The PDK used here is ASAP7 with modified .lib files: the timing, capacitance and power values were changed, while the .lef, .gds and wire RC files are unchanged. All results below are for the modified .lib, and differ from what the original PDK gives.

File: config.mk
export PLATFORM = asap7
export DESIGN_NAME = lumini_semafor
export DESIGN_NICKNAME = d
export VERILOG_FILES = /design/src/rtl/lumini_semafor.sv
export SDC_FILE = /design/constraint.sdc
export NUM_CORES = 1
export LEC_CHECK = 0
export ABC_CLOCK_PERIOD_IN_PS = 180
export BC_NLDM_LIB_FILES = /design/modified/asap7sc7p5t_AO_RVT_FF_nldm_211120.lib /design/modified/asap7sc7p5t_INVBUF_RVT_FF_nldm_220122.lib /design/modified/asap7sc7p5t_OA_RVT_FF_nldm_211120.lib /design/modified/asap7sc7p5t_SIMPLE_RVT_FF_nldm_211120.lib /design/modified/asap7sc7p5t_SEQ_RVT_FF_nldm_220123.lib
export BUFFER_PORTS_ARGS = -buffer_cell BUFx3_ASAP7_75t_R
export CAP_MARGIN = 20
export CORE_UTILIZATION = 45
export CORNER = BC
export CTS_BUF_LIST = BUFx16f_ASAP7_75t_R
export CTS_CLUSTER_DIAMETER = 5
export DETAILED_ROUTE_END_ITERATION = 10
export PLACE_DENSITY = 0.69
export SYNTH_ARGS = -nofsm -noshare
export SYNTH_HDL_FRONTEND = slang
export SYNTH_SLANG_ARGS = --single-unit
File: constraint.sdc
# times in ps, capacitances in fF
create_clock -name clk -period 180 [get_ports clk]
set_input_delay 9 -clock clk [delete_from_list [all_inputs] [get_ports clk]]
set_output_delay 9 -clock clk [all_outputs]
set_load 5 [all_outputs]
File: src/rtl/lumini_semafor.sv
// lumini_semafor -- traffic-light phase driver for one intersection.
//
// Takes the phase code chosen by the phase sequencer and runs one full phase:
// an all-red clearance, then green and yellow for the selected vehicle
// approach. For the pedestrian code it runs a steady pedestrian green followed
// by a blinking green instead. When the phase is finished it pulses ready_S
// back to the sequencer. The SERVICE code blinks every vehicle head yellow
// until a different code is presented.
//
// Ports:
//   clk            system clock
//   rst            synchronous, active-high reset
//   clk_div        slow time-base tick (one-clk enable pulse); all phase
//                  lengths are counted in these ticks
//   clk_div_int    blink tick (one-clk enable pulse)
//   stare_semafor  phase code: 000 SUD, 001 EST, 010 VEST, 011 NORD,
//                  100 PIETONI, 111 SERVICE (101/110 invalid)
//   ready_S        one-cycle pulse when the commanded phase has completed
//   semafor_S/E/V/N vehicle heads as {rosu, galben, verde}
//   pietoni        pedestrian head as {rosu, verde}
module lumini_semafor #(
  parameter int T_ROSU    = 2,
  parameter int T_VERDE   = 10,
  parameter int T_GALBEN  = 3,
  parameter int T_PIETONI = 15,
  parameter int CNT_W     = 5
) (
  input  logic       clk,
  input  logic       rst,
  input  logic       clk_div,
  input  logic       clk_div_int,
  input  logic [2:0] stare_semafor,
  output logic       ready_S,
  output logic [2:0] semafor_S,
  output logic [2:0] semafor_E,
  output logic [2:0] semafor_V,
  output logic [2:0] semafor_N,
  output logic [1:0] pietoni
);

  typedef enum logic [2:0] {CLEAR, VERDE, GALBEN, DONE, SERVICE} state_t;

  localparam logic [2:0] COD_SUD     = 3'b000;
  localparam logic [2:0] COD_PIETONI = 3'b100;
  localparam logic [2:0] COD_SERVICE = 3'b111;

  localparam logic [2:0] HEAD_RED    = 3'b100;
  localparam logic [2:0] HEAD_YELLOW = 3'b010;
  localparam logic [2:0] HEAD_GREEN  = 3'b001;

  // Terminal counts: a phase of length T ends on its T-th tick.
  localparam logic [CNT_W-1:0] LAST_ROSU    = CNT_W'(T_ROSU - 1);
  localparam logic [CNT_W-1:0] LAST_VERDE   = CNT_W'(T_VERDE - 1);
  localparam logic [CNT_W-1:0] LAST_GALBEN  = CNT_W'(T_GALBEN - 1);
  localparam logic [CNT_W-1:0] LAST_PIETONI = CNT_W'(T_PIETONI - 1);

  state_t           state, state_n;
  logic [CNT_W-1:0] cnt, cnt_n;
  logic [2:0]       cod, cod_n;
  logic             blink, blink_n;
  logic [CNT_W-1:0] verde_last;

  logic [2:0] s_n, e_n, v_n, n_n, head_sel;
  logic [1:0] pietoni_n;

  // Registers, including the lamp outputs. Lamps are decoded from the next
  // state, so they change on the same edge as the state itself.
  always_ff @(posedge clk) begin
    if (rst) begin
      state     <= CLEAR;
      cnt       <= '0;
      cod       <= COD_SUD;
      blink     <= 1'b0;
      ready_S   <= 1'b0;
      semafor_S <= HEAD_RED;
      semafor_E <= HEAD_RED;
      semafor_V <= HEAD_RED;
      semafor_N <= HEAD_RED;
      pietoni   <= 2'b10;
    end else begin
      state     <= state_n;
      cnt       <= cnt_n;
      cod       <= cod_n;
      blink     <= blink_n;
      ready_S   <= (state_n == DONE);
      semafor_S <= s_n;
      semafor_E <= e_n;
      semafor_V <= v_n;
      semafor_N <= n_n;
      pietoni   <= pietoni_n;
    end
  end

  // Next-state logic. The phase code is only looked at when the clearance
  // expires and while in SERVICE, so a mid-phase change cannot disturb a
  // running phase.
  always_comb begin
    state_n    = state;
    cnt_n      = cnt;
    cod_n      = cod;
    blink_n    = blink;
    verde_last = (cod == COD_PIETONI) ? LAST_PIETONI : LAST_VERDE;

    case (state)
      CLEAR: begin
        if (clk_div) begin
          if (cnt == LAST_ROSU) begin
            cnt_n = '0;
            cod_n = stare_semafor;
            if (stare_semafor == COD_SERVICE) begin
              state_n = SERVICE;
              blink_n = 1'b1;
            end else if (stare_semafor == 3'b101 || stare_semafor == 3'b110) begin
              // Invalid code: hold all-red and start another clearance.
              state_n = CLEAR;
            end else begin
              state_n = VERDE;
            end
          end else begin
            cnt_n = cnt + CNT_W'(1);
          end
        end
      end

      VERDE: begin
        if (clk_div) begin
          if (cnt == verde_last) begin
            state_n = GALBEN;
            cnt_n   = '0;
            blink_n = 1'b1;
          end else begin
            cnt_n = cnt + CNT_W'(1);
          end
        end
      end

      GALBEN: begin
        // Blink and time base are independent; both may act in one cycle.
        if (clk_div_int) begin
          blink_n = ~blink;
        end
        if (clk_div) begin
          if (cnt == LAST_GALBEN) begin
            state_n = DONE;
            cnt_n   = '0;
          end else begin
            cnt_n = cnt + CNT_W'(1);
          end
        end
      end

      DONE: begin
        state_n = CLEAR;
        cnt_n   = '0;
      end

      SERVICE: begin
        if (stare_semafor != COD_SERVICE) begin
          state_n = CLEAR;
          cnt_n   = '0;
          blink_n = 1'b0;
        end else if (clk_div_int) begin
          blink_n = ~blink;
        end
      end

      default: begin
        state_n = CLEAR;
        cnt_n   = '0;
      end
    endcase
  end

  // Lamp decode from the next state, code and blink bit.
  always_comb begin
    s_n       = HEAD_RED;
    e_n       = HEAD_RED;
    v_n       = HEAD_RED;
    n_n       = HEAD_RED;
    pietoni_n = 2'b10;
    head_sel  = (state_n == VERDE) ? HEAD_GREEN : HEAD_YELLOW;

    case (state_n)
      VERDE, GALBEN: begin
        if (cod_n == COD_PIETONI) begin
          pietoni_n = (state_n == VERDE) ? 2'b01 : {1'b0, blink_n};
        end else begin
          case (cod_n[1:0])
            2'd0:    s_n = head_sel;
            2'd1:    e_n = head_sel;
            2'd2:    v_n = head_sel;
            default: n_n = head_sel;
          endcase
        end
      end

      SERVICE: begin
        s_n       = {1'b0, blink_n, 1'b0};
        e_n       = {1'b0, blink_n, 1'b0};
        v_n       = {1'b0, blink_n, 1'b0};
        n_n       = {1'b0, blink_n, 1'b0};
        pietoni_n = 2'b00;
      end

      default: ;
    endcase
  end

endmodule

File: asap7_excerpts/config.mk
# From asap7/config.mk (excerpt)
# A value set with ?= is a default, which the design's own settings replace.
export DONT_USE_CELLS          = *x1p*_ASAP7* *xp*_ASAP7*
export DONT_USE_CELLS          += SDF* ICG*
export IO_PLACER_H             ?= M4
export IO_PLACER_V             ?= M5
export MIN_ROUTING_LAYER       ?= M2
export MIN_CLK_ROUTING_LAYER   ?= M4
export MAX_ROUTING_LAYER       ?= M7
File: asap7_excerpts/tech.lef
# From asap7/lef/asap7_tech_1x_201209.lef (excerpt)
LAYER M2
  TYPE ROUTING ;
  DIRECTION HORIZONTAL ;
  WIDTH 0.018 ;
  PITCH 0.045 0.036 ;
END M2
LAYER M3
  TYPE ROUTING ;
  DIRECTION VERTICAL ;
  PITCH 0.036 ;
  WIDTH 0.018 ;
END M3
LAYER M4
  TYPE ROUTING ;
  DIRECTION HORIZONTAL ;
  PITCH 0.048 ;
  WIDTH 0.024 ;
END M4
LAYER M5
  TYPE ROUTING ;
  DIRECTION VERTICAL ;
  PITCH 0.048 ;
  WIDTH 0.024 ;
END M5
LAYER M6
  TYPE ROUTING ;
  DIRECTION HORIZONTAL ;
  PITCH 0.064 ;
  WIDTH 0.032 ;
END M6
LAYER M7
  TYPE ROUTING ;
  DIRECTION VERTICAL ;
  PITCH 0.064 ;
  WIDTH 0.032 ;
  TYPE ROUTING ;
  DIRECTION VERTICAL ;
END M7
# From asap7/lef/asap7sc7p5t_28_R_1x_220121a.lef (excerpt)
SITE asap7sc7p5t
  CLASS CORE ;
  SIZE 0.054 BY 0.270 ;
END asap7sc7p5t
File: asap7_excerpts/setRC.tcl
# From asap7/setRC.tcl (excerpt)
# Resistance in kohm and capacitance in fF, per um of wire. Final timing uses extracted values instead.
set_layer_rc -layer M2 -resistance 4.62311E-02 -capacitance 1.84542E-01
set_layer_rc -layer M3 -resistance 3.63251E-02 -capacitance 1.53955E-01
set_layer_rc -layer M4 -resistance 2.03083E-02 -capacitance 1.89434E-01
set_layer_rc -layer M5 -resistance 1.93005E-02 -capacitance 1.71593E-01
set_layer_rc -layer M6 -resistance 1.18619E-02 -capacitance 1.76146E-01
set_layer_rc -layer M7 -resistance 1.25311E-02 -capacitance 1.47030E-01
set_wire_rc -signal -resistance 3.23151E-02 -capacitance 1.73323E-01
set_wire_rc -clock -resistance 5.13971E-02 -capacitance 1.44549E-01
File: asap7_excerpts/modified/cells.lib
/* Modified .lib (not the original ASAP7 values) */
/* Excerpt of the modified library that the flow read. It holds, for a selection of cell families,
   the type with the most instances after synthesis of run 1. Some cells of the worst setup path
   after layout of run 1 are included. Delay tables are given for some arcs of that path, cut to the
   rows and columns near its slews and loads. Of an arc's conditions, only those that set its delay
   on the path are kept. Further tables are examples, with their first few index points only. Units
   and nominal conditions, the same in each file, are given once. Everything else is left out. */
/* /design/modified/asap7sc7p5t_AO_RVT_FF_nldm_211120.lib (modified) */
library (asap7sc7p5t_AO_RVT_FF_nldm_211120) {
  delay_model : table_lookup;
  capacitive_load_unit (1,ff);
  leakage_power_unit : "1pW";
  time_unit : "1ps";
  voltage_unit : "1V";
  input_threshold_pct_fall : 50;
  input_threshold_pct_rise : 50;
  nom_voltage : 0.77;
  output_threshold_pct_fall : 50;
  output_threshold_pct_rise : 50;
  slew_lower_threshold_pct_fall : 10;
  slew_lower_threshold_pct_rise : 10;
  slew_upper_threshold_pct_fall : 90;
  slew_upper_threshold_pct_rise : 90;
  lu_table_template (delay_template_7x7_x1) {
    variable_1 : input_net_transition;
    variable_2 : total_output_net_capacitance;
  }
  cell (AO21x1_ASAP7_75t_R) {
    area : 0.08748;
    leakage_power () {
      value : 78.7345;
    }
    pin (Y) {
      direction : output;
      function : "(A1 * A2) + (B)";
      max_capacitance : 46.08;
    }
    pin (A1) {
      direction : input;
      capacitance : 0.607608;
      rise_capacitance : 0.607608;
      fall_capacitance : 0.599365;
    }
    pin (A2) {
      direction : input;
      capacitance : 0.62149;
      rise_capacitance : 0.62149;
      fall_capacitance : 0.621321;
    }
    pin (B) {
      direction : input;
      capacitance : 0.621774;
      rise_capacitance : 0.614282;
      fall_capacitance : 0.621774;
    }
  }
  cell (AOI211x1_ASAP7_75t_R) {
    area : 0.17496;
    pin (Y) {
      direction : output;
      function : "(!A1 * !B * !C) + (!A2 * !B * !C)";
      max_capacitance : 46.08;
      timing () {
        related_pin : "B";
        timing_sense : negative_unate;
        timing_type : combinational;
        when : "(!A1 * A2 * !C)";
        cell_rise (delay_template_7x7_x1) {
          index_1 ("5, 10, 20");
          index_2 ("0.72, 1.44");
          values ( \
            "5.41939, 7.04091", \
            "6.08142, 7.71238", \
            "7.16776, 9.00085" \
          );
        }
      }
    }
    pin (A1) {
      direction : input;
      capacitance : 0.897455;
      rise_capacitance : 0.888958;
      fall_capacitance : 0.897455;
    }
    pin (A2) {
      direction : input;
      capacitance : 0.97706;
      rise_capacitance : 0.961563;
      fall_capacitance : 0.97706;
    }
    pin (B) {
      direction : input;
      capacitance : 0.955572;
      rise_capacitance : 0.939587;
      fall_capacitance : 0.955572;
    }
    pin (C) {
      direction : input;
      capacitance : 1.03849;
      rise_capacitance : 1.03849;
      fall_capacitance : 1.03687;
    }
  }
}
/* /design/modified/asap7sc7p5t_INVBUF_RVT_FF_nldm_220122.lib (modified) */
library (asap7sc7p5t_INVBUF_RVT_FF_nldm_211120) {
  lu_table_template (delay_template_7x7_x1) {
    variable_1 : input_net_transition;
    variable_2 : total_output_net_capacitance;
  }
  power_lut_template (power_template_7x7_x1) {
    variable_1 : input_transition_time;
    variable_2 : total_output_net_capacitance;
  }
  cell (BUFx2_ASAP7_75t_R) {
    area : 0.0729;
    leakage_power () {
      value : 90.4577;
    }
    pin (Y) {
      direction : output;
      function : "A";
      max_capacitance : 92.16;
    }
    pin (A) {
      direction : input;
      capacitance : 0.600124;
      rise_capacitance : 0.600124;
      fall_capacitance : 0.599774;
    }
  }
  cell (BUFx3_ASAP7_75t_R) {
    area : 0.08748;
    pin (Y) {
      direction : output;
      function : "A";
      max_capacitance : 92.16;
      timing () {
        related_pin : "A";
        timing_sense : positive_unate;
        timing_type : combinational;
        cell_fall (delay_template_7x7_x1) {
          index_1 ("5, 10, 20");
          index_2 ("1.44, 2.88, 5.76");
          values ( \
            "8.64446, 9.78785, 11.7165", \
            "9.79033, 10.9346, 12.8584", \
            "11.9802, 13.1217, 15.0492" \
          );
        }
      }
    }
    pin (A) {
      direction : input;
      capacitance : 0.721254;
      rise_capacitance : 0.721101;
      fall_capacitance : 0.721254;
    }
  }
  cell (INVx1_ASAP7_75t_R) {
    area : 0.04374;
    leakage_power () {
      value : 28.7023;
    }
    pin (Y) {
      direction : output;
      function : "!A";
      max_capacitance : 46.08;
      timing () {
        related_pin : "A";
        timing_sense : negative_unate;
        timing_type : combinational;
        cell_rise (delay_template_7x7_x1) {
          index_1 ("5, 10");
          index_2 ("0.72, 1.44");
          values ( \
            "3.60364, 4.97388", \
            "4.62915, 6.14069" \
          );
        }
      }
      internal_power () {
        related_pin : "A";
        rise_power (power_template_7x7_x1) {
          index_1 ("5, 10, 20");
          index_2 ("0.72, 1.44");
          values ( \
            "0.19202, 0.197763", \
            "0.184883, 0.188339", \
            "0.187376, 0.188726" \
          );
        }
      }
    }
    pin (A) {
      direction : input;
      capacitance : 0.861482;
      rise_capacitance : 0.861434;
      fall_capacitance : 0.861482;
    }
  }
}
/* /design/modified/asap7sc7p5t_OA_RVT_FF_nldm_211120.lib (modified) */
library (asap7sc7p5t_OA_RVT_FF_nldm_211120) {
  lu_table_template (delay_template_7x7_x1) {
    variable_1 : input_net_transition;
    variable_2 : total_output_net_capacitance;
  }
  cell (OAI21x1_ASAP7_75t_R) {
    area : 0.11664;
    leakage_power () {
      value : 76.9227;
    }
    pin (Y) {
      direction : output;
      function : "(!A1 * !A2) + (!B)";
      max_capacitance : 46.08;
      timing () {
        related_pin : "B";
        timing_sense : negative_unate;
        timing_type : combinational;
        when : "(!A1 * A2)";
        cell_fall (delay_template_7x7_x1) {
          index_1 ("10, 20");
          index_2 ("2.88, 5.76");
          values ( \
            "7.74755, 11.4433", \
            "9.59704, 13.3479" \
          );
        }
      }
    }
    pin (A1) {
      direction : input;
      capacitance : 1.17725;
      rise_capacitance : 1.17725;
      fall_capacitance : 1.16367;
    }
    pin (A2) {
      direction : input;
      capacitance : 1.02497;
      rise_capacitance : 1.02373;
      fall_capacitance : 1.02497;
    }
    pin (B) {
      direction : input;
      capacitance : 1.30995;
      rise_capacitance : 1.30936;
      fall_capacitance : 1.30995;
    }
  }
}
/* /design/modified/asap7sc7p5t_SIMPLE_RVT_FF_nldm_211120.lib (modified) */
library (asap7sc7p5t_SIMPLE_RVT_FF_nldm_250407) {
  lu_table_template (delay_template_7x7) {
    variable_1 : input_net_transition;
    variable_2 : total_output_net_capacitance;
  }
  power_lut_template (power_template_7x7) {
    variable_1 : input_transition_time;
    variable_2 : total_output_net_capacitance;
  }
  cell (AND3x1_ASAP7_75t_R) {
    area : 0.08748;
    cell_leakage_power : 70.2857;
    leakage_power () {
      value : 70.2857;
    }
    pin (Y) {
      direction : output;
      function : "(A * B * C)";
      max_capacitance : 46.08;
      internal_power () {
        related_pin : "C";
        rise_power (power_template_7x7) {
          index_1 ("5, 10");
          index_2 ("0.72, 1.44, 2.88");
          values ( \
            "0.622855, 0.639769, 0.660181", \
            "0.604489, 0.621221, 0.641696" \
          );
        }
      }
    }
    pin (A) {
      direction : input;
      capacitance : 0.75132;
      rise_capacitance : 0.750285;
      fall_capacitance : 0.75132;
    }
    pin (B) {
      direction : input;
      capacitance : 0.704314;
      rise_capacitance : 0.704314;
      fall_capacitance : 0.691467;
    }
    pin (C) {
      direction : input;
      capacitance : 0.74223;
      rise_capacitance : 0.74223;
      fall_capacitance : 0.7285;
    }
  }
  cell (AND5x2_ASAP7_75t_R) {
    area : 0.2916;
    pin (Y) {
      direction : output;
      function : "(A * B * C * D * E)";
      max_capacitance : 368.64;
      timing () {
        related_pin : "A";
        timing_sense : positive_unate;
        timing_type : combinational;
        cell_rise (delay_template_7x7) {
          index_1 ("10, 20");
          index_2 ("5.76, 11.52");
          values ( \
            "32.6442, 42.4599", \
            "35.3375, 45.1259" \
          );
        }
      }
    }
    pin (A) {
      direction : input;
      capacitance : 1.24962;
      rise_capacitance : 1.24577;
      fall_capacitance : 1.24962;
    }
    pin (B) {
      direction : input;
      capacitance : 1.19439;
      rise_capacitance : 1.19439;
      fall_capacitance : 1.15873;
    }
    pin (C) {
      direction : input;
      capacitance : 1.23095;
      rise_capacitance : 1.23095;
      fall_capacitance : 1.19498;
    }
    pin (D) {
      direction : input;
      capacitance : 1.19265;
      rise_capacitance : 1.19265;
      fall_capacitance : 1.15259;
    }
    pin (E) {
      direction : input;
      capacitance : 1.17918;
      rise_capacitance : 1.17918;
      fall_capacitance : 1.13907;
    }
  }
  cell (NAND2x1_ASAP7_75t_R) {
    area : 0.08748;
    cell_leakage_power : 107.344;
    leakage_power () {
      value : 107.344;
    }
    pin (Y) {
      direction : output;
      function : "(!A) + (!B)";
      max_capacitance : 46.08;
    }
    pin (A) {
      direction : input;
      capacitance : 1.2732;
      rise_capacitance : 1.2732;
      fall_capacitance : 1.23347;
    }
    pin (B) {
      direction : input;
      capacitance : 1.27505;
      rise_capacitance : 1.27315;
      fall_capacitance : 1.27505;
    }
  }
  cell (NAND3x1_ASAP7_75t_R) {
    area : 0.16038;
    pin (Y) {
      direction : output;
      function : "(!A) + (!B) + (!C)";
      max_capacitance : 46.08;
      timing () {
        related_pin : "C";
        timing_sense : negative_unate;
        timing_type : combinational;
        cell_rise (delay_template_7x7) {
          index_1 ("5, 10, 20");
          index_2 ("2.88, 5.76");
          values ( \
            "10.3108, 15.0411", \
            "11.318, 16.0684", \
            "13.4128, 18.1702" \
          );
        }
      }
    }
    pin (A) {
      direction : input;
      capacitance : 1.6764;
      rise_capacitance : 1.6712;
      fall_capacitance : 1.6764;
    }
    pin (B) {
      direction : input;
      capacitance : 1.63071;
      rise_capacitance : 1.63071;
      fall_capacitance : 1.57775;
    }
    pin (C) {
      direction : input;
      capacitance : 1.57342;
      rise_capacitance : 1.57342;
      fall_capacitance : 1.51478;
    }
  }
  cell (NOR2x1_ASAP7_75t_R) {
    area : 0.08748;
    cell_leakage_power : 66.057;
    leakage_power () {
      value : 66.057;
    }
    pin (Y) {
      direction : output;
      function : "(!A * !B)";
      max_capacitance : 46.08;
      timing () {
        related_pin : "A";
        timing_sense : negative_unate;
        timing_type : combinational;
        cell_rise (delay_template_7x7) {
          index_1 ("5, 10, 20");
          index_2 ("0.72, 1.44, 2.88");
          values ( \
            "4.66781, 5.96741, 8.50925", \
            "5.50625, 6.84733, 9.40188", \
            "6.58643, 8.18536, 11.0239" \
          );
        }
      }
    }
    pin (A) {
      direction : input;
      capacitance : 1.07855;
      rise_capacitance : 1.04222;
      fall_capacitance : 1.07855;
    }
    pin (B) {
      direction : input;
      capacitance : 1.09315;
      rise_capacitance : 1.09315;
      fall_capacitance : 1.09121;
    }
  }
  cell (OR3x1_ASAP7_75t_R) {
    area : 0.08748;
    cell_leakage_power : 67.7102;
    leakage_power () {
      value : 67.7102;
    }
    pin (Y) {
      direction : output;
      function : "(A) + (B) + (C)";
      max_capacitance : 46.08;
      timing () {
        related_pin : "A";
        timing_sense : positive_unate;
        timing_type : combinational;
        cell_rise (delay_template_7x7) {
          index_1 ("5, 10, 20");
          index_2 ("0.72, 1.44");
          values ( \
            "6.19103, 7.48098", \
            "7.06316, 8.35475", \
            "8.25443, 9.56462" \
          );
        }
      }
    }
    pin (A) {
      direction : input;
      capacitance : 0.758286;
      rise_capacitance : 0.758286;
      fall_capacitance : 0.756862;
    }
    pin (B) {
      direction : input;
      capacitance : 0.711297;
      rise_capacitance : 0.697694;
      fall_capacitance : 0.711297;
    }
    pin (C) {
      direction : input;
      capacitance : 0.749671;
      rise_capacitance : 0.734469;
      fall_capacitance : 0.749671;
    }
  }
  cell (XNOR2x2_ASAP7_75t_R) {
    area : 0.16038;
    cell_leakage_power : 166.714;
    leakage_power () {
      value : 166.714;
    }
    pin (Y) {
      direction : output;
      function : "(A * B) + (!A * !B)";
      max_capacitance : 92.16;
      timing () {
        related_pin : "A";
        timing_sense : non_unate;
        timing_type : combinational;
        cell_rise (delay_template_7x7) {
          index_1 ("5, 10");
          index_2 ("1.44, 2.88, 5.76");
          values ( \
            "16.5882, 18.4022, 21.6588", \
            "17.5126, 19.3308, 22.5842" \
          );
        }
      }
    }
    pin (A) {
      direction : input;
      capacitance : 0.963194;
      rise_capacitance : 0.957489;
      fall_capacitance : 0.963194;
    }
    pin (B) {
      direction : input;
      capacitance : 0.902763;
      rise_capacitance : 0.902763;
      fall_capacitance : 0.817213;
    }
  }
}
/* /design/modified/asap7sc7p5t_SEQ_RVT_FF_nldm_220123.lib (modified) */
library (asap7sc7p5t_SEQ_RVT_FF_nldm_220123) {
  lu_table_template (delay_template_7x7) {
    variable_1 : input_net_transition;
    variable_2 : total_output_net_capacitance;
  }
  power_lut_template (passive_power_template_7x1) {
    variable_1 : input_transition_time;
  }
  cell (DFFHQNx1_ASAP7_75t_R) {
    area : 0.2916;
    leakage_power () {
      value : 220.019;
    }
    pin (QN) {
      direction : output;
      function : "IQN";
      max_capacitance : 46.08;
    }
    pin (CLK) {
      direction : input;
      capacitance : 0.490689;
      rise_capacitance : 0.486402;
      fall_capacitance : 0.490689;
      internal_power () {
        when : "(!D * !QN)";
        fall_power (passive_power_template_7x1) {
          index_1 ("5, 10");
          values ( \
            "0.70074, 0.695084" \
          );
        }
      }
    }
    pin (D) {
      direction : input;
      capacitance : 0.584069;
      rise_capacitance : 0.584069;
      fall_capacitance : 0.582101;
    }
    ff (IQN,IQNN) {
      clocked_on : "CLK";
      next_state : "!D";
    }
  }
  cell (DFFHQNx2_ASAP7_75t_R) {
    area : 0.30618;
    pin (QN) {
      direction : output;
      function : "IQN";
      max_capacitance : 92.16;
      timing () {
        related_pin : "CLK";
        timing_sense : non_unate;
        timing_type : rising_edge;
        cell_rise (delay_template_7x7) {
          index_1 ("5, 10");
          index_2 ("1.44, 2.88");
          values ( \
            "38.9783, 42.7945", \
            "40.5295, 44.3434" \
          );
        }
      }
    }
    pin (CLK) {
      direction : input;
      capacitance : 0.490641;
      rise_capacitance : 0.48637;
      fall_capacitance : 0.490641;
    }
    pin (D) {
      direction : input;
      capacitance : 0.58426;
      rise_capacitance : 0.58426;
      fall_capacitance : 0.582266;
    }
    ff (IQN,IQNN) {
      clocked_on : "CLK";
      next_state : "!D";
    }
  }
}
Results with the modified .lib:
# == After elaboration in Yosys (flattened, before gate mapping) ==
# Cells that the tools add are included.
# word_totals
regBits,27
inputBits,7
out_inout_bits,15
# op_classes
add_sub_neg,1
eq_ne,22
muxes,46
bitwise_logic,1
n_reduce_logical,6
# op_table
operator,n
3-bit 2-to-1 mux,20
5-bit 2-to-1 mux,7
3-bit one-hot mux with 2 select lines,4
"3-bit == test, second input constant",7
5-bit one-hot mux with 4 select lines,1
3-bit one-hot mux with 4 select lines,1
"3-bit by 2-bit == test with 1-bit output, second input constant",3
1-bit 2-to-1 mux,9
"2-bit inequality test, second input constant",4
"3-bit by 1-bit == test with 1-bit output, second input constant",2
"5-bit by 1-bit adder with 5-bit output, second input constant",1
"5-bit by 1-bit == test with 1-bit output, second input constant",1
"5-bit by 2-bit == test with 1-bit output, second input constant",1
5-bit by 4-bit == test with 1-bit output,1
2-bit 2-to-1 mux,2
1-bit one-hot mux with 4 select lines,1
2-bit one-hot mux with 2 select lines,1
4-bit AND reduction,1
3-bit zero test,1
"3-bit inequality test, second input constant",1
3-bit OR reduction,1
"2-bit by 1-bit == test with 1-bit output, second input constant",1
"2-bit == test, second input constant",1
2-bit zero test,1
other kinds (3),3

# == Depth between registers and ports, before layout ==
# Gate-level depths: netlist of run 1.
# logic_depth
ltp_word,12
depth_mapped,8
ltp_nobuf,6

# == Least setup slack after synthesis of run 1 ==
# Ideal clock, no wire load.
# synth_path
path_kind,reg2reg
from,register cnt[4]
to,register semafor_S[1]
t_arrival_ps,184.7
t_required_ps,165.4
setup_slack_ps,-19.3
stages_incl_launch_ff,7
path_buffers,1
period_less_slack_ps,199.3
path_cell_list,DFFHQNx1 AND4x2 AND5x2 BUFx6f AO21x2 AND4x1 OA21x2
# synth_between
elab_chain_len,9
# synth_lines
item,line_no,text
start: declaration,58,"logic [CNT_W-1:0] cnt, cnt_n;"
start signal: assignment,82,cnt <= cnt_n;
"5-bit by 2-bit == test with 1-bit output, or another cell as far along",143,if (cnt == LAST_GALBEN) begin
"3-bit 2-to-1 mux, on equally long branches","143, 107, 127",
"3-bit 2-to-1 mux, on equally long branches","142, 106, 126",
3-bit one-hot mux with 4 select lines,104,case (state)
3-bit by 1-bit == test with 1-bit output,"181, 183",
2-bit 2-to-1 mux,181,head_sel = (state_n == VERDE) ? HEAD_GREEN : HEAD_YELLOW;
3-bit 2-to-1 mux,188,case (cod_n[1:0])
3-bit 2-to-1 mux,185,if (cod_n == COD_PIETONI) begin
3-bit one-hot mux with 2 select lines *,183,case (state_n)
end signal: assignment,86,semafor_S <= s_n;
end: declaration,34,"output logic [2:0] semafor_S,"
# Every way passes the cells marked *; elsewhere a longest branch is shown, timed or not.
# A chain may end at the register's enable or synchronous reset.

# == Worst setup path in the final report of run 1 ==
# layout_path
from,register cnt[4]
to,register pietoni[0]
# layout_between
elab_chain_len,8
# layout_lines
item,line_no,text
"5-bit by 2-bit == test with 1-bit output, or another cell as far along",143,
"3-bit 2-to-1 mux, on equally long branches","143, 107, 127",
"3-bit 2-to-1 mux, on equally long branches","142, 106, 126",
3-bit one-hot mux with 4 select lines,104,
3-bit by 1-bit == test with 1-bit output,"183, 186",
1-bit 2-to-1 mux,186,"pietoni_n = (state_n == VERDE) ? 2'b01 : {1'b0, blink_n};"
2-bit 2-to-1 mux,185,
2-bit one-hot mux with 2 select lines *,183,
end signal: assignment,90,pietoni <= pietoni_n;
end: declaration,38,output logic [1:0] pietoni
# Marked as above.

# == Cells and area after synthesis of run 1, for the excerpt's cell types ==
# synth_cell_usage
lib_cell,n,area_um2
INVx1,35,1.531
DFFHQNx1,27,7.873
AND3x1,16,1.400
AO21x1,14,1.225
NOR2x1,9,0.787
NAND2x1,8,0.700
OAI21x1,5,0.583
OR3x1,4,0.350
BUFx2,4,0.292
XNOR2x2,3,0.481
AOI211x1,2,0.350
NAND3x1,2,0.321
AND5x2,1,0.292
BUFx3,1,0.087
other types (18),45,4.899
all cells,176,21.170

# == Cell delays on the worst setup path of the routed design of run 1 ==
# Extracted parasitics: loads include the wires, and delays are computed at the effective capacitance, not at the whole load.
# layout_launch
path_kind,reg2reg
launch_clk_at_ps,20.1
# layout_arcs
lib_cell,arc,edges,wire_delay_in_ps,input_slew_ps,fanout,load_fF,cell_delay_ps
DFFHQNx2,CLK -> QN,rise -> rise,0.0,6.7,2,1.51,39.7
AND4x2,C -> Y,rise -> rise,0.1,14.9,2,2.36,31.9
AND5x2,A -> Y,rise -> rise,0.2,16.1,4,3.93,31.1
BUFx6f,A -> Y,rise -> rise,0.3,21.5,13,13.61,14.6
OAI21x1,B -> Y,rise -> fall,0.8,13.1,3,3.02,8.4
BUFx3,A -> Y,fall -> fall,0.3,11.9,2,2.31,10.8
NAND3x1,C -> Y,fall -> rise,0.1,5.3,5,4.64,13.2
NAND3x1,A -> Y,rise -> fall,0.2,22.9,2,1.74,6.8
AOI211x1,B -> Y,fall -> rise,0.1,9.7,1,0.64,5.9
# layout_capture
t_arrival_ps,184.5
t_required_ps,189.6
setup_slack_ps,5.0

Results with the modified .lib:
==> summary.json, run 1 <==
{
  "status": {"value": "complete, no violations"},
  "synthesis.area_per_instance": {"value": 0.1203, "unit": "µm²"},
  "cts.reportedPaths.clkPinSlew": {"value": 7, "unit": "ps"},
  "cellLeakagePower": {"value": 20.93, "unit": "nW"},
  "cts_root_buf": {"value": "BUFx16f_ASAP7_75t_R"},
  "die_h": {"value": 8.858, "unit": "µm"},
  "critical_path.max_stage_delay": {"value": 40, "unit": "ps"},
  "rsz0062_at_grt": {"value": "no"},
  "tritoncts.num_buffers": {"value": 3},
  "detail_route.vias_per_cell": {"value": 5.758},
  "max-cap-violations": {"value": 0},
  "clockBufferDepth": {"value": 2},
  "cts_tree": {"value": "done"},
  "clock_tree.htree_level_count": {"value": 1},
  "core_area": {"value": 45.93, "unit": "µm²"},
  "dr.pass1.iters": {"value": 2},
  "power": {"value": 0.6480, "unit": "mW"},
  "relSlewSlack": {"value": 85.72, "unit": "%"},
  "timing_max_transition_violations_final": {"value": 0},
  "m2_length": {"value": 123, "unit": "µm"},
  "critical_path.reg2reg.startpoint": {"value": "cnt[4]"},
  "place.detailed.hpwl": {"value": 295, "unit": "µm"},
  "post_drt_wl_per_cell": {"value": 1.358, "unit": "µm"},
  "postSynthCellCount": {"value": 176},
  "worst_r2r_endpoint": {"value": "pietoni[0]"},
  "hold_startpoint": {"value": "rst"},
  "row_count": {"value": 25},
  "syn_area": {"value": 21.17, "unit": "µm²"},
  "path_cells": {"value": "AND4x2 -> AND5x2 -> BUFx6f -> OAI21x1 -> BUFx3 -> NAND3x1 -> NAND3x1 -> AOI211x1"},
  "post_cts_resize_count": {"value": 0},
  "skew": {"value": 1.848, "unit": "ps"},
  "syn_to_final_growth": {"value": 24.45, "unit": "%"},
  "rr_worst_depth": {"value": 8},
  "timing.critical_path.mode_cell": {"value": "NAND3x1_ASAP7_75t_R"},
  "grt_use_total": {"value": 5.986, "unit": "%"},
  "vias_in_the_first_global_route": {"value": 1485},
  "ys_types": {"value": 32},
  "antenna_cells_inserted": {"value": 0},
  "wl_m4": {"value": 27, "unit": "µm"},
  "worst_ir_drop_vdd": {"value": 0.007213, "unit": "V"},
  "design.die.area": {"value": 78.46, "unit": "µm²"},
  "grt_overflow": {"value": 0},
  "seq_area_frac_synth": {"value": 37.19, "unit": "%"},
  "synth.ff_latch_count": {"value": 27},
  "hold_crit_class": {"value": "primary input to flip-flop"},
  "total_via_count_after_detailed_routing": {"value": 1497},
  "drt-initial-drc-count": {"value": 11},
  "drive_above_1_share": {"value": 36.19, "unit": "%"},
  "utilization": {"value": 57.37, "unit": "%"},
  "grt_max_degree": {"value": 17},
  "synth.area.top_cells": {"value": "DFFHQNx1_ASAP7_75t_R 37%, INVx1_ASAP7_75t_R 7.2%, AND3x1_ASAP7_75t_R 6.6%, AND2x2_ASAP7_75t_R 5.8%, AO21x1_ASAP7_75t_R 5.8%"},
  "synth-warning-count": {"value": 1},
  "floorplan.io_pins": {"value": 22},
  "io_buffers": {"value": 21},
  "final_wirelength": {"value": 353, "unit": "µm"},
  "post-synth-top-area-fraction": {"value": 37.19, "unit": "%"},
  "drc": {"value": 0},
  "nNetsFinal": {"value": 218},
  "final-seq-area": {"value": 7.888, "unit": "µm²"},
  "endpoint_kind": {"value": "flip-flop"},
  "timing.final.crit_period": {"value": 175.0, "unit": "ps"},
  "effective_utilization_at_floorplan": {"value": 46.09, "unit": "%"},
  "worstHoldEndpoint": {"value": "state[0]"},
  "gp_congestion": {"value": 0.4747},
  "clock_tree_sinks": {"value": 27},
  "reg2reg_setup_slack": {"value": 5, "unit": "ps"},
  "route.antenna.remaining_nets": {"value": 0},
  "final.period_utilization": {"value": 97.21, "unit": "%"},
  "yosysTopAreaCell": {"value": "DFFHQNx1_ASAP7_75t_R"},
  "timing.critical_path.arrival": {"value": 185, "unit": "ps"},
  "totalNegativeSetupSlack": {"value": 0, "unit": "ps"},
  "worst_pin_slew": {"value": 45.69, "unit": "ps"},
  "worstSkewPairLatency": {"value": 21, "unit": "ps"},
  "finalSetupViolations": {"value": 0},
  "fmax": {"value": 5715, "unit": "MHz"},
  "power-per-cell-area": {"value": 24600, "unit": "mW/mm²"},
  "critPathKind": {"value": "flip-flop to flip-flop"},
  "hold_depth": {"value": 3},
  "critical_path.slowest_cell": {"value": "DFFHQNx2_ASAP7_75t_R"},
  "wl_m3": {"value": 189, "unit": "µm"},
  "die_x": {"value": 8.858, "unit": "µm"},
  "hold_viol": {"value": 0},
  "fillerInstances": {"value": 248},
  "multi_input_comb_area": {"value": 11.10, "unit": "µm²"},
  "start_kind": {"value": "flip-flop"},
  "synthesis.nets": {"value": 183},
  "cp_data_required_time": {"value": 190, "unit": "ps"},
  "path_max_fanout": {"value": 13},
  "grt_first_pass_wirelength": {"value": 612, "unit": "µm"}
}
-- power breakdown --
| part | switching (mW) | total (mW) | leakage [nW] | internal [mW] |
|---|---|---|---|---|
| combinational | 0.0491 | 0.108 | 13.6 | 0.0588 |
| sequential | 0.00549 | 0.235 | 6.28 | 0.229 |
| clock | 0.0843 | 0.305 | 1.06 | 0.221 |
| total | 0.139 | 0.648 | 20.9 | 0.509 |
-- cell type report --
| class | count | area share, % |
|---|---|---|
| Tap cell | 50 | 5.534 |
| Inverter | 35 | 5.811 |
| Clock buffer | 3 | 3.652 |
| Sequential cell | 27 | 29.94 |
| Timing Repair Buffer | 37 | 12.67 |
| Clock inverter | 1 | 0.2767 |
| Multi-Input combinational cell | 107 | 42.11 |
-- how the worst max path moves through the flow --
stage	endpoint	from
after detailed placement	semafor_S[1]	state[0]
after CTS	semafor_S[1]	state[0]
after global routing	semafor_S[0]	cnt[3]
after global placement	semafor_S[1]	state[0]
after floorplan	semafor_S[1]	cnt[3]
final	pietoni[0]	cnt[4]
-- metrics by stage --
stage	hold slack [ps]	instance area (µm²)	std cells	setup WS (ps)
floorplan	15.57	21.18	176	-11.52
global placement	16.13	25.06	253	1.957
detailed placement	15.91	25.06	253	0.7307
CTS	1.558	26.17	258	3.703
global route	0.6945	26.35	260	0.4041
finish	2.206	26.35	260	5.027
-- cell usage in the layout (no fill, tap or decap), types with 2 or more instances in the layout --
master	instances
OA211x2_ASAP7_75t_R	3
BUFx3_ASAP7_75t_R	34
NOR2x1_ASAP7_75t_R	9
AND4x2_ASAP7_75t_R	2
DFFHQNx1_ASAP7_75t_R	26
OAI21x1_ASAP7_75t_R	5
OR3x1_ASAP7_75t_R	4
BUFx6f_ASAP7_75t_R	2
NAND2x1_ASAP7_75t_R	8
INVx1_ASAP7_75t_R	35
BUFx16f_ASAP7_75t_R	3
OR4x1_ASAP7_75t_R	3
AOI21x1_ASAP7_75t_R	4
AOI211x1_ASAP7_75t_R	2
AND3x1_ASAP7_75t_R	16
AND2x2_ASAP7_75t_R	14
AO32x1_ASAP7_75t_R	2
XNOR2x2_ASAP7_75t_R	3
OA21x2_ASAP7_75t_R	5
AO21x1_ASAP7_75t_R	14
NAND3x1_ASAP7_75t_R	2
-- cell families (layout without fill, tap and decap cells) --
kind of cell | count (synthesis) | after routing | synth area share, %
AOI/OAI and AO/OA | 39 | 39 | 20.39
and+or+nand+nor | 64 | 64 | 28.99
DFF | 27 | 27 | 37.19
xor gates and xnor gates | 4 | 4 | 3.030
buffers and inverters | 42 | 76 | 10.40
-- state kept, by name, indices dropped and copies added (netlist names) --
signal and cells:
cnt 5, cod 3, semafor_E 3, semafor_N 3
semafor_S 3, semafor_V 3, state 3, pietoni 2
blink 1, ready_S 1
-- Yosys cell counts (all sizes together) --
master	count
AND2	14
AND3	16
AND4	3
AND5	1
AO21	15
AO22	1
AO32	2
AOI21	4
AOI211	2
AOI22	1
BUF	7
DFFHQN	27
INV	35
NAND2	8
NAND3	2
NOR2	9
OA21	5
OA211	3
OA31	1
OAI21	5
OR2	1
OR3	5
OR4	4
OR5	1
XNOR2	3
XOR2	1
-- repair_timing --
item,4_1_cts,5_1_grt
setup buffers,0,2
hold buffers,1,0
hold endpoints to repair,7,0
setup endpoints to repair,0,3
-- worst max-delay path: cells and delay by family, from the launching register on --
kind | cells | cell delay (ps)
simple gates | 4 | 83
flops | 1 | 40
buf+inv | 2 | 25
compound gates | 2 | 14
-- layer usage --
metal  vias to the layer above  GRT usage [%]  part of all wire [%]
M1                         647              -                     -
M2                         776          11.52                    35
M3                          62          13.47                    54
M4                          12          1.691                   7.6
M5                           0          2.049                   3.7
M6                           0              0                     0
M7                           -              0                     0
No activity file was read; power rests on OpenSTA's default activity.
==> inputs of run 2 (changes only) <==
--- a/config.mk
+++ b/config.mk
@@ -5,7 +5,7 @@
 export SDC_FILE = /design/constraint.sdc
 export NUM_CORES = 1
 export LEC_CHECK = 0
-export ABC_CLOCK_PERIOD_IN_PS = 180
+export ABC_CLOCK_PERIOD_IN_PS = 215
 export BC_NLDM_LIB_FILES = /design/modified/asap7sc7p5t_AO_RVT_FF_nldm_211120.lib /design/modified/asap7sc7p5t_INVBUF_RVT_FF_nldm_220122.lib /design/modified/asap7sc7p5t_OA_RVT_FF_nldm_211120.lib /design/modified/asap7sc7p5t_SIMPLE_RVT_FF_nldm_211120.lib /design/modified/asap7sc7p5t_SEQ_RVT_FF_nldm_220123.lib
 export BUFFER_PORTS_ARGS = -buffer_cell BUFx3_ASAP7_75t_R
 export CAP_MARGIN = 20
@@ -14,7 +14,7 @@
 export CTS_BUF_LIST = BUFx16f_ASAP7_75t_R
 export CTS_CLUSTER_DIAMETER = 5
 export DETAILED_ROUTE_END_ITERATION = 10
-export PLACE_DENSITY = 0.69
+export PLACE_DENSITY = 0.66
 export SYNTH_ARGS = -nofsm -noshare
 export SYNTH_HDL_FRONTEND = slang
 export SYNTH_SLANG_ARGS = --single-unit
==> constraint.sdc (replaced) <==
# times in ps, capacitances in fF
create_clock -name clk -period 215 [get_ports clk]
set_input_delay 10.75 -clock clk [delete_from_list [all_inputs] [get_ports clk]]
set_output_delay 10.75 -clock clk [all_outputs]
set_load 5 [all_outputs]
Results with the modified .lib:
==> summary.json, run 2 (same netlist as run 1, synthesis figures left out) <==
{
  "final_cell_count_no_fill": {"value": 254, "change": "-2.3%"},
  "largest_reg_flops": {"value": 5, "change": "unchanged"},
  "finalSetupViolations": {"value": 0, "change": "unchanged"},
  "io_buffers": {"value": 21, "change": "unchanged"},
  "timing_max_transition_violations_final": {"value": 0, "change": "unchanged"},
  "power.share.clock": {"value": 46.9, "unit": "%", "change": "-0.2 points"},
  "grt_first_pass_wirelength": {"value": 603, "unit": "µm", "change": "-1.5%"},
  "timing.critical_path.arrival": {"value": 208, "unit": "ps", "change": "+23 ps"},
  "post_cts_resize_count": {"value": 0, "change": "unchanged"},
  "post-place-cells": {"value": 249, "change": "-1.6%"},
  "relSlewSlack": {"value": 85.51, "unit": "%", "change": "-0.21 points"},
  "reg2reg_setup_slack": {"value": 18, "unit": "ps", "change": "+13 ps"},
  "detail_route.vias_per_cell": {"value": 5.760, "change": "about the same"},
  "fmax": {"value": 5072, "unit": "MHz", "change": "-11%"},
  "max-cap-violations": {"value": 0, "change": "unchanged"},
  "total_via_count_after_detailed_routing": {"value": 1463, "change": "-2.3%"},
  "p_int": {"value": 0.4196, "unit": "mW", "change": "-18%"},
  "fillerInstances": {"value": 245, "change": "-1.2%"},
  "route.antenna.remaining_nets": {"value": 0, "change": "unchanged"},
  "hold_startpoint": {"value": "rst"},
  "endpoint_kind": {"value": "flip-flop"},
  "clock_tree.htree_level_count": {"value": 1, "change": "unchanged"},
  "cts.reportedPaths.clkPinSlew": {"value": 7, "unit": "ps", "change": "about the same"},
  "multi_input_comb_area": {"value": 11.10, "unit": "µm²", "change": "unchanged"},
  "final_wirelength": {"value": 353, "unit": "µm", "change": "unchanged"},
  "skew": {"value": 1.333, "unit": "ps", "change": "-0.5152 ps"},
  "start_kind": {"value": "flip-flop"},
  "critical_path.reg2reg.startpoint": {"value": "state[0]"},
  "clockBufferDepth": {"value": 2, "change": "unchanged"},
  "cts_post_setup_buffers_inserted": {"value": 0, "change": "unchanged"},
  "drc": {"value": 0, "change": "unchanged"},
  "final-seq-area": {"value": 7.873, "unit": "µm²", "change": "-0.18%"},
  "hold_crit_class": {"value": "primary input to flip-flop"},
  "row_count": {"value": 25, "change": "unchanged"},
  "syn_to_final_growth": {"value": 21.21, "unit": "%"},
  "status": {"value": "complete, no violations"},
  "die_x": {"value": 8.858, "unit": "µm", "change": "unchanged"},
  "worst_r2r_endpoint": {"value": "semafor_S[1]"},
  "hold_viol": {"value": 0, "change": "unchanged"},
  "antenna_cells_inserted": {"value": 0, "change": "unchanged"},
  "nNetsFinal": {"value": 212, "change": "-2.8%"},
  "worstHoldEndpoint": {"value": "cnt[0]"},
  "worst_ir_drop_vdd": {"value": 0.005878, "unit": "V", "change": "-19%"},
  "floorplan.io_pins": {"value": 22, "change": "unchanged"},
  "rsz0062_at_grt": {"value": "no"},
  "die_h": {"value": 8.858, "unit": "µm", "change": "unchanged"},
  "power": {"value": 0.5292, "unit": "mW", "change": "-18%"},
  "mostFrequentLayoutCells": {"value": "36 x INVx1_ASAP7_75t_R, 30 x BUFx3_ASAP7_75t_R, 27 x DFFHQNx1_ASAP7_75t_R"},
  "tritoncts.num_buffers": {"value": 3, "change": "unchanged"},
  "top_reg_by_flops": {"value": "cnt"},
  "drt-initial-drc-count": {"value": 19, "change": "+8"},
  "grt_max_degree": {"value": 15, "change": "-2"},
  "critPathKind": {"value": "flip-flop to flip-flop"},
  "clock_tree_sinks": {"value": 27, "change": "unchanged"},
  "effective_utilization_at_floorplan": {"value": 46.09, "unit": "%", "change": "unchanged"},
  "core_area": {"value": 45.93, "unit": "µm²", "change": "unchanged"},
  "final.period_utilization": {"value": 91.70, "unit": "%", "change": "-5.5 points"},
  "most_common_library_cell_in_the_layout_ignoring_fill_and_taps": {"value": "INVx1_ASAP7_75t_R"},
  "dp_slack": {"value": 16.93, "unit": "ps", "change": "+16.20 ps"},
  "dr.pass1.iters": {"value": 2, "change": "unchanged"},
  "power.net_switching": {"value": 0.1096, "unit": "mW", "change": "-21%"},
  "design.die.area": {"value": 78.46, "unit": "µm²", "change": "unchanged"},
  "power-per-cell-area": {"value": 20620, "unit": "mW/mm²", "change": "-16%"},
  "timing.final.crit_period": {"value": 197.2, "unit": "ps", "change": "+22.19 ps"},
  "cts_root_buf": {"value": "BUFx16f_ASAP7_75t_R"},
  "vias_in_the_first_global_route": {"value": 1434, "change": "-3.4%"},
  "grt_use_total": {"value": 5.914, "unit": "%", "change": "-0.072 points"},
  "drive_above_1_share": {"value": 33.33, "unit": "%", "change": "-2.9 points"},
  "hold_buffers": {"value": 1, "change": "unchanged"},
  "cts_tree": {"value": "done"},
  "timing.final.ws_setup": {"value": 17.84, "unit": "ps", "change": "+12.81 ps"},
  "post_drt_wl_per_cell": {"value": 1.390, "unit": "µm", "change": "+2.4%"},
  "worst_pin_slew": {"value": 46.37, "unit": "ps", "change": "+0.6809 ps"},
  "place.detailed.hpwl": {"value": 292.1, "unit": "µm", "change": "-0.98%"},
  "cellLeakagePower": {"value": 19.92, "unit": "nW", "change": "-4.8%"},
  "totalNegativeSetupSlack": {"value": 0, "unit": "ps", "change": "unchanged"},
  "sequentialPowerShare": {"value": 37.2, "unit": "%", "change": "+0.9 points"},
  "pwr-share-comb": {"value": 15.9, "unit": "%", "change": "-0.8 points"},
  "p_sw_share": {"value": 20.71, "unit": "%", "change": "-0.72 points"},
  "cp_data_required_time": {"value": 226, "unit": "ps", "change": "+36 ps"},
  "worstSkewPairLatency": {"value": 21, "unit": "ps", "change": "about the same"},
  "rr_worst_depth": {"value": 8, "change": "unchanged"},
  "grt_overflow": {"value": 0, "change": "unchanged"},
  "gp_congestion": {"value": 0.4860, "change": "+2.4%"},
  "hold_depth": {"value": 3, "change": "unchanged"},
  "timing.hold.ws": {"value": 3.103, "unit": "ps", "change": "+0.8972 ps"},
  "path_max_fanout": {"value": 8, "change": "-5"}
}
## run 2: how the worst max path moves through the flow
stage              endpoint  slack [ps]      from
6_report       semafor_S[1]          18  state[0]
5_1_grt        semafor_S[1]          11  state[0]
4_1_cts        semafor_S[1]          20  state[0]
3_5_place_dp   semafor_S[1]          17  state[0]
3_3_place_gp   semafor_S[1]          19  state[0]
2_1_floorplan  semafor_S[1]          16    cnt[4]
## run 2: final cells by class
class | instances | area share (%)
multi-input combinational | 107 | 43.24
sequential | 27 | 30.68
timing repair buffer | 31 | 10.51
inverter | 35 | 5.966
tap | 50 | 5.682
clock buffer | 3 | 3.750
clock inverter | 1 | 0.1705
## run 2: power by group through the flow
stage | clock, mW | combinational [mW] | sequential (mW)
after floorplan | 0 | 0.0691 | 0.199
after global placement | 0 | 0.0839 | 0.200
after detailed placement | 0 | 0.0840 | 0.200
after CTS | 0.250 | 0.0846 | 0.197
after global routing | 0.257 | 0.0874 | 0.196
final | 0.248 | 0.0843 | 0.197
## run 2: worst max-delay path: stages, from the launching register on
cell and delay, ps:
DFFHQNx1_ASAP7_75t_R 46, AND2x2_ASAP7_75t_R 26, AND5x2_ASAP7_75t_R 33, BUFx3_ASAP7_75t_R 16, BUFx3_ASAP7_75t_R 12, NAND2x1_ASAP7_75t_R 7, OA21x2_ASAP7_75t_R 13, AND4x1_ASAP7_75t_R 23
OA21x2_ASAP7_75t_R 10
## run 2: through the flow
step / area [µm²] / utilization [%]
after global routing: 25.66 / 55.87
after CTS: 25.66 / 55.87
after global placement: 24.58 / 53.52
final: 25.66 / 55.87
after detailed placement: 24.58 / 53.52
after floorplan: 21.17 / -
## run 2: metal layers
layer	vias up	part of all wire, %	GRT usage [%]	routed length (µm)
M7	-	0	0	0
M6	0	0	0	0
M5	0	2.8	1.883	10
M4	12	6.2	1.586	22
M3	52	55	13.59	193
M2	764	36	11.26	126
M1	635	-	-	-
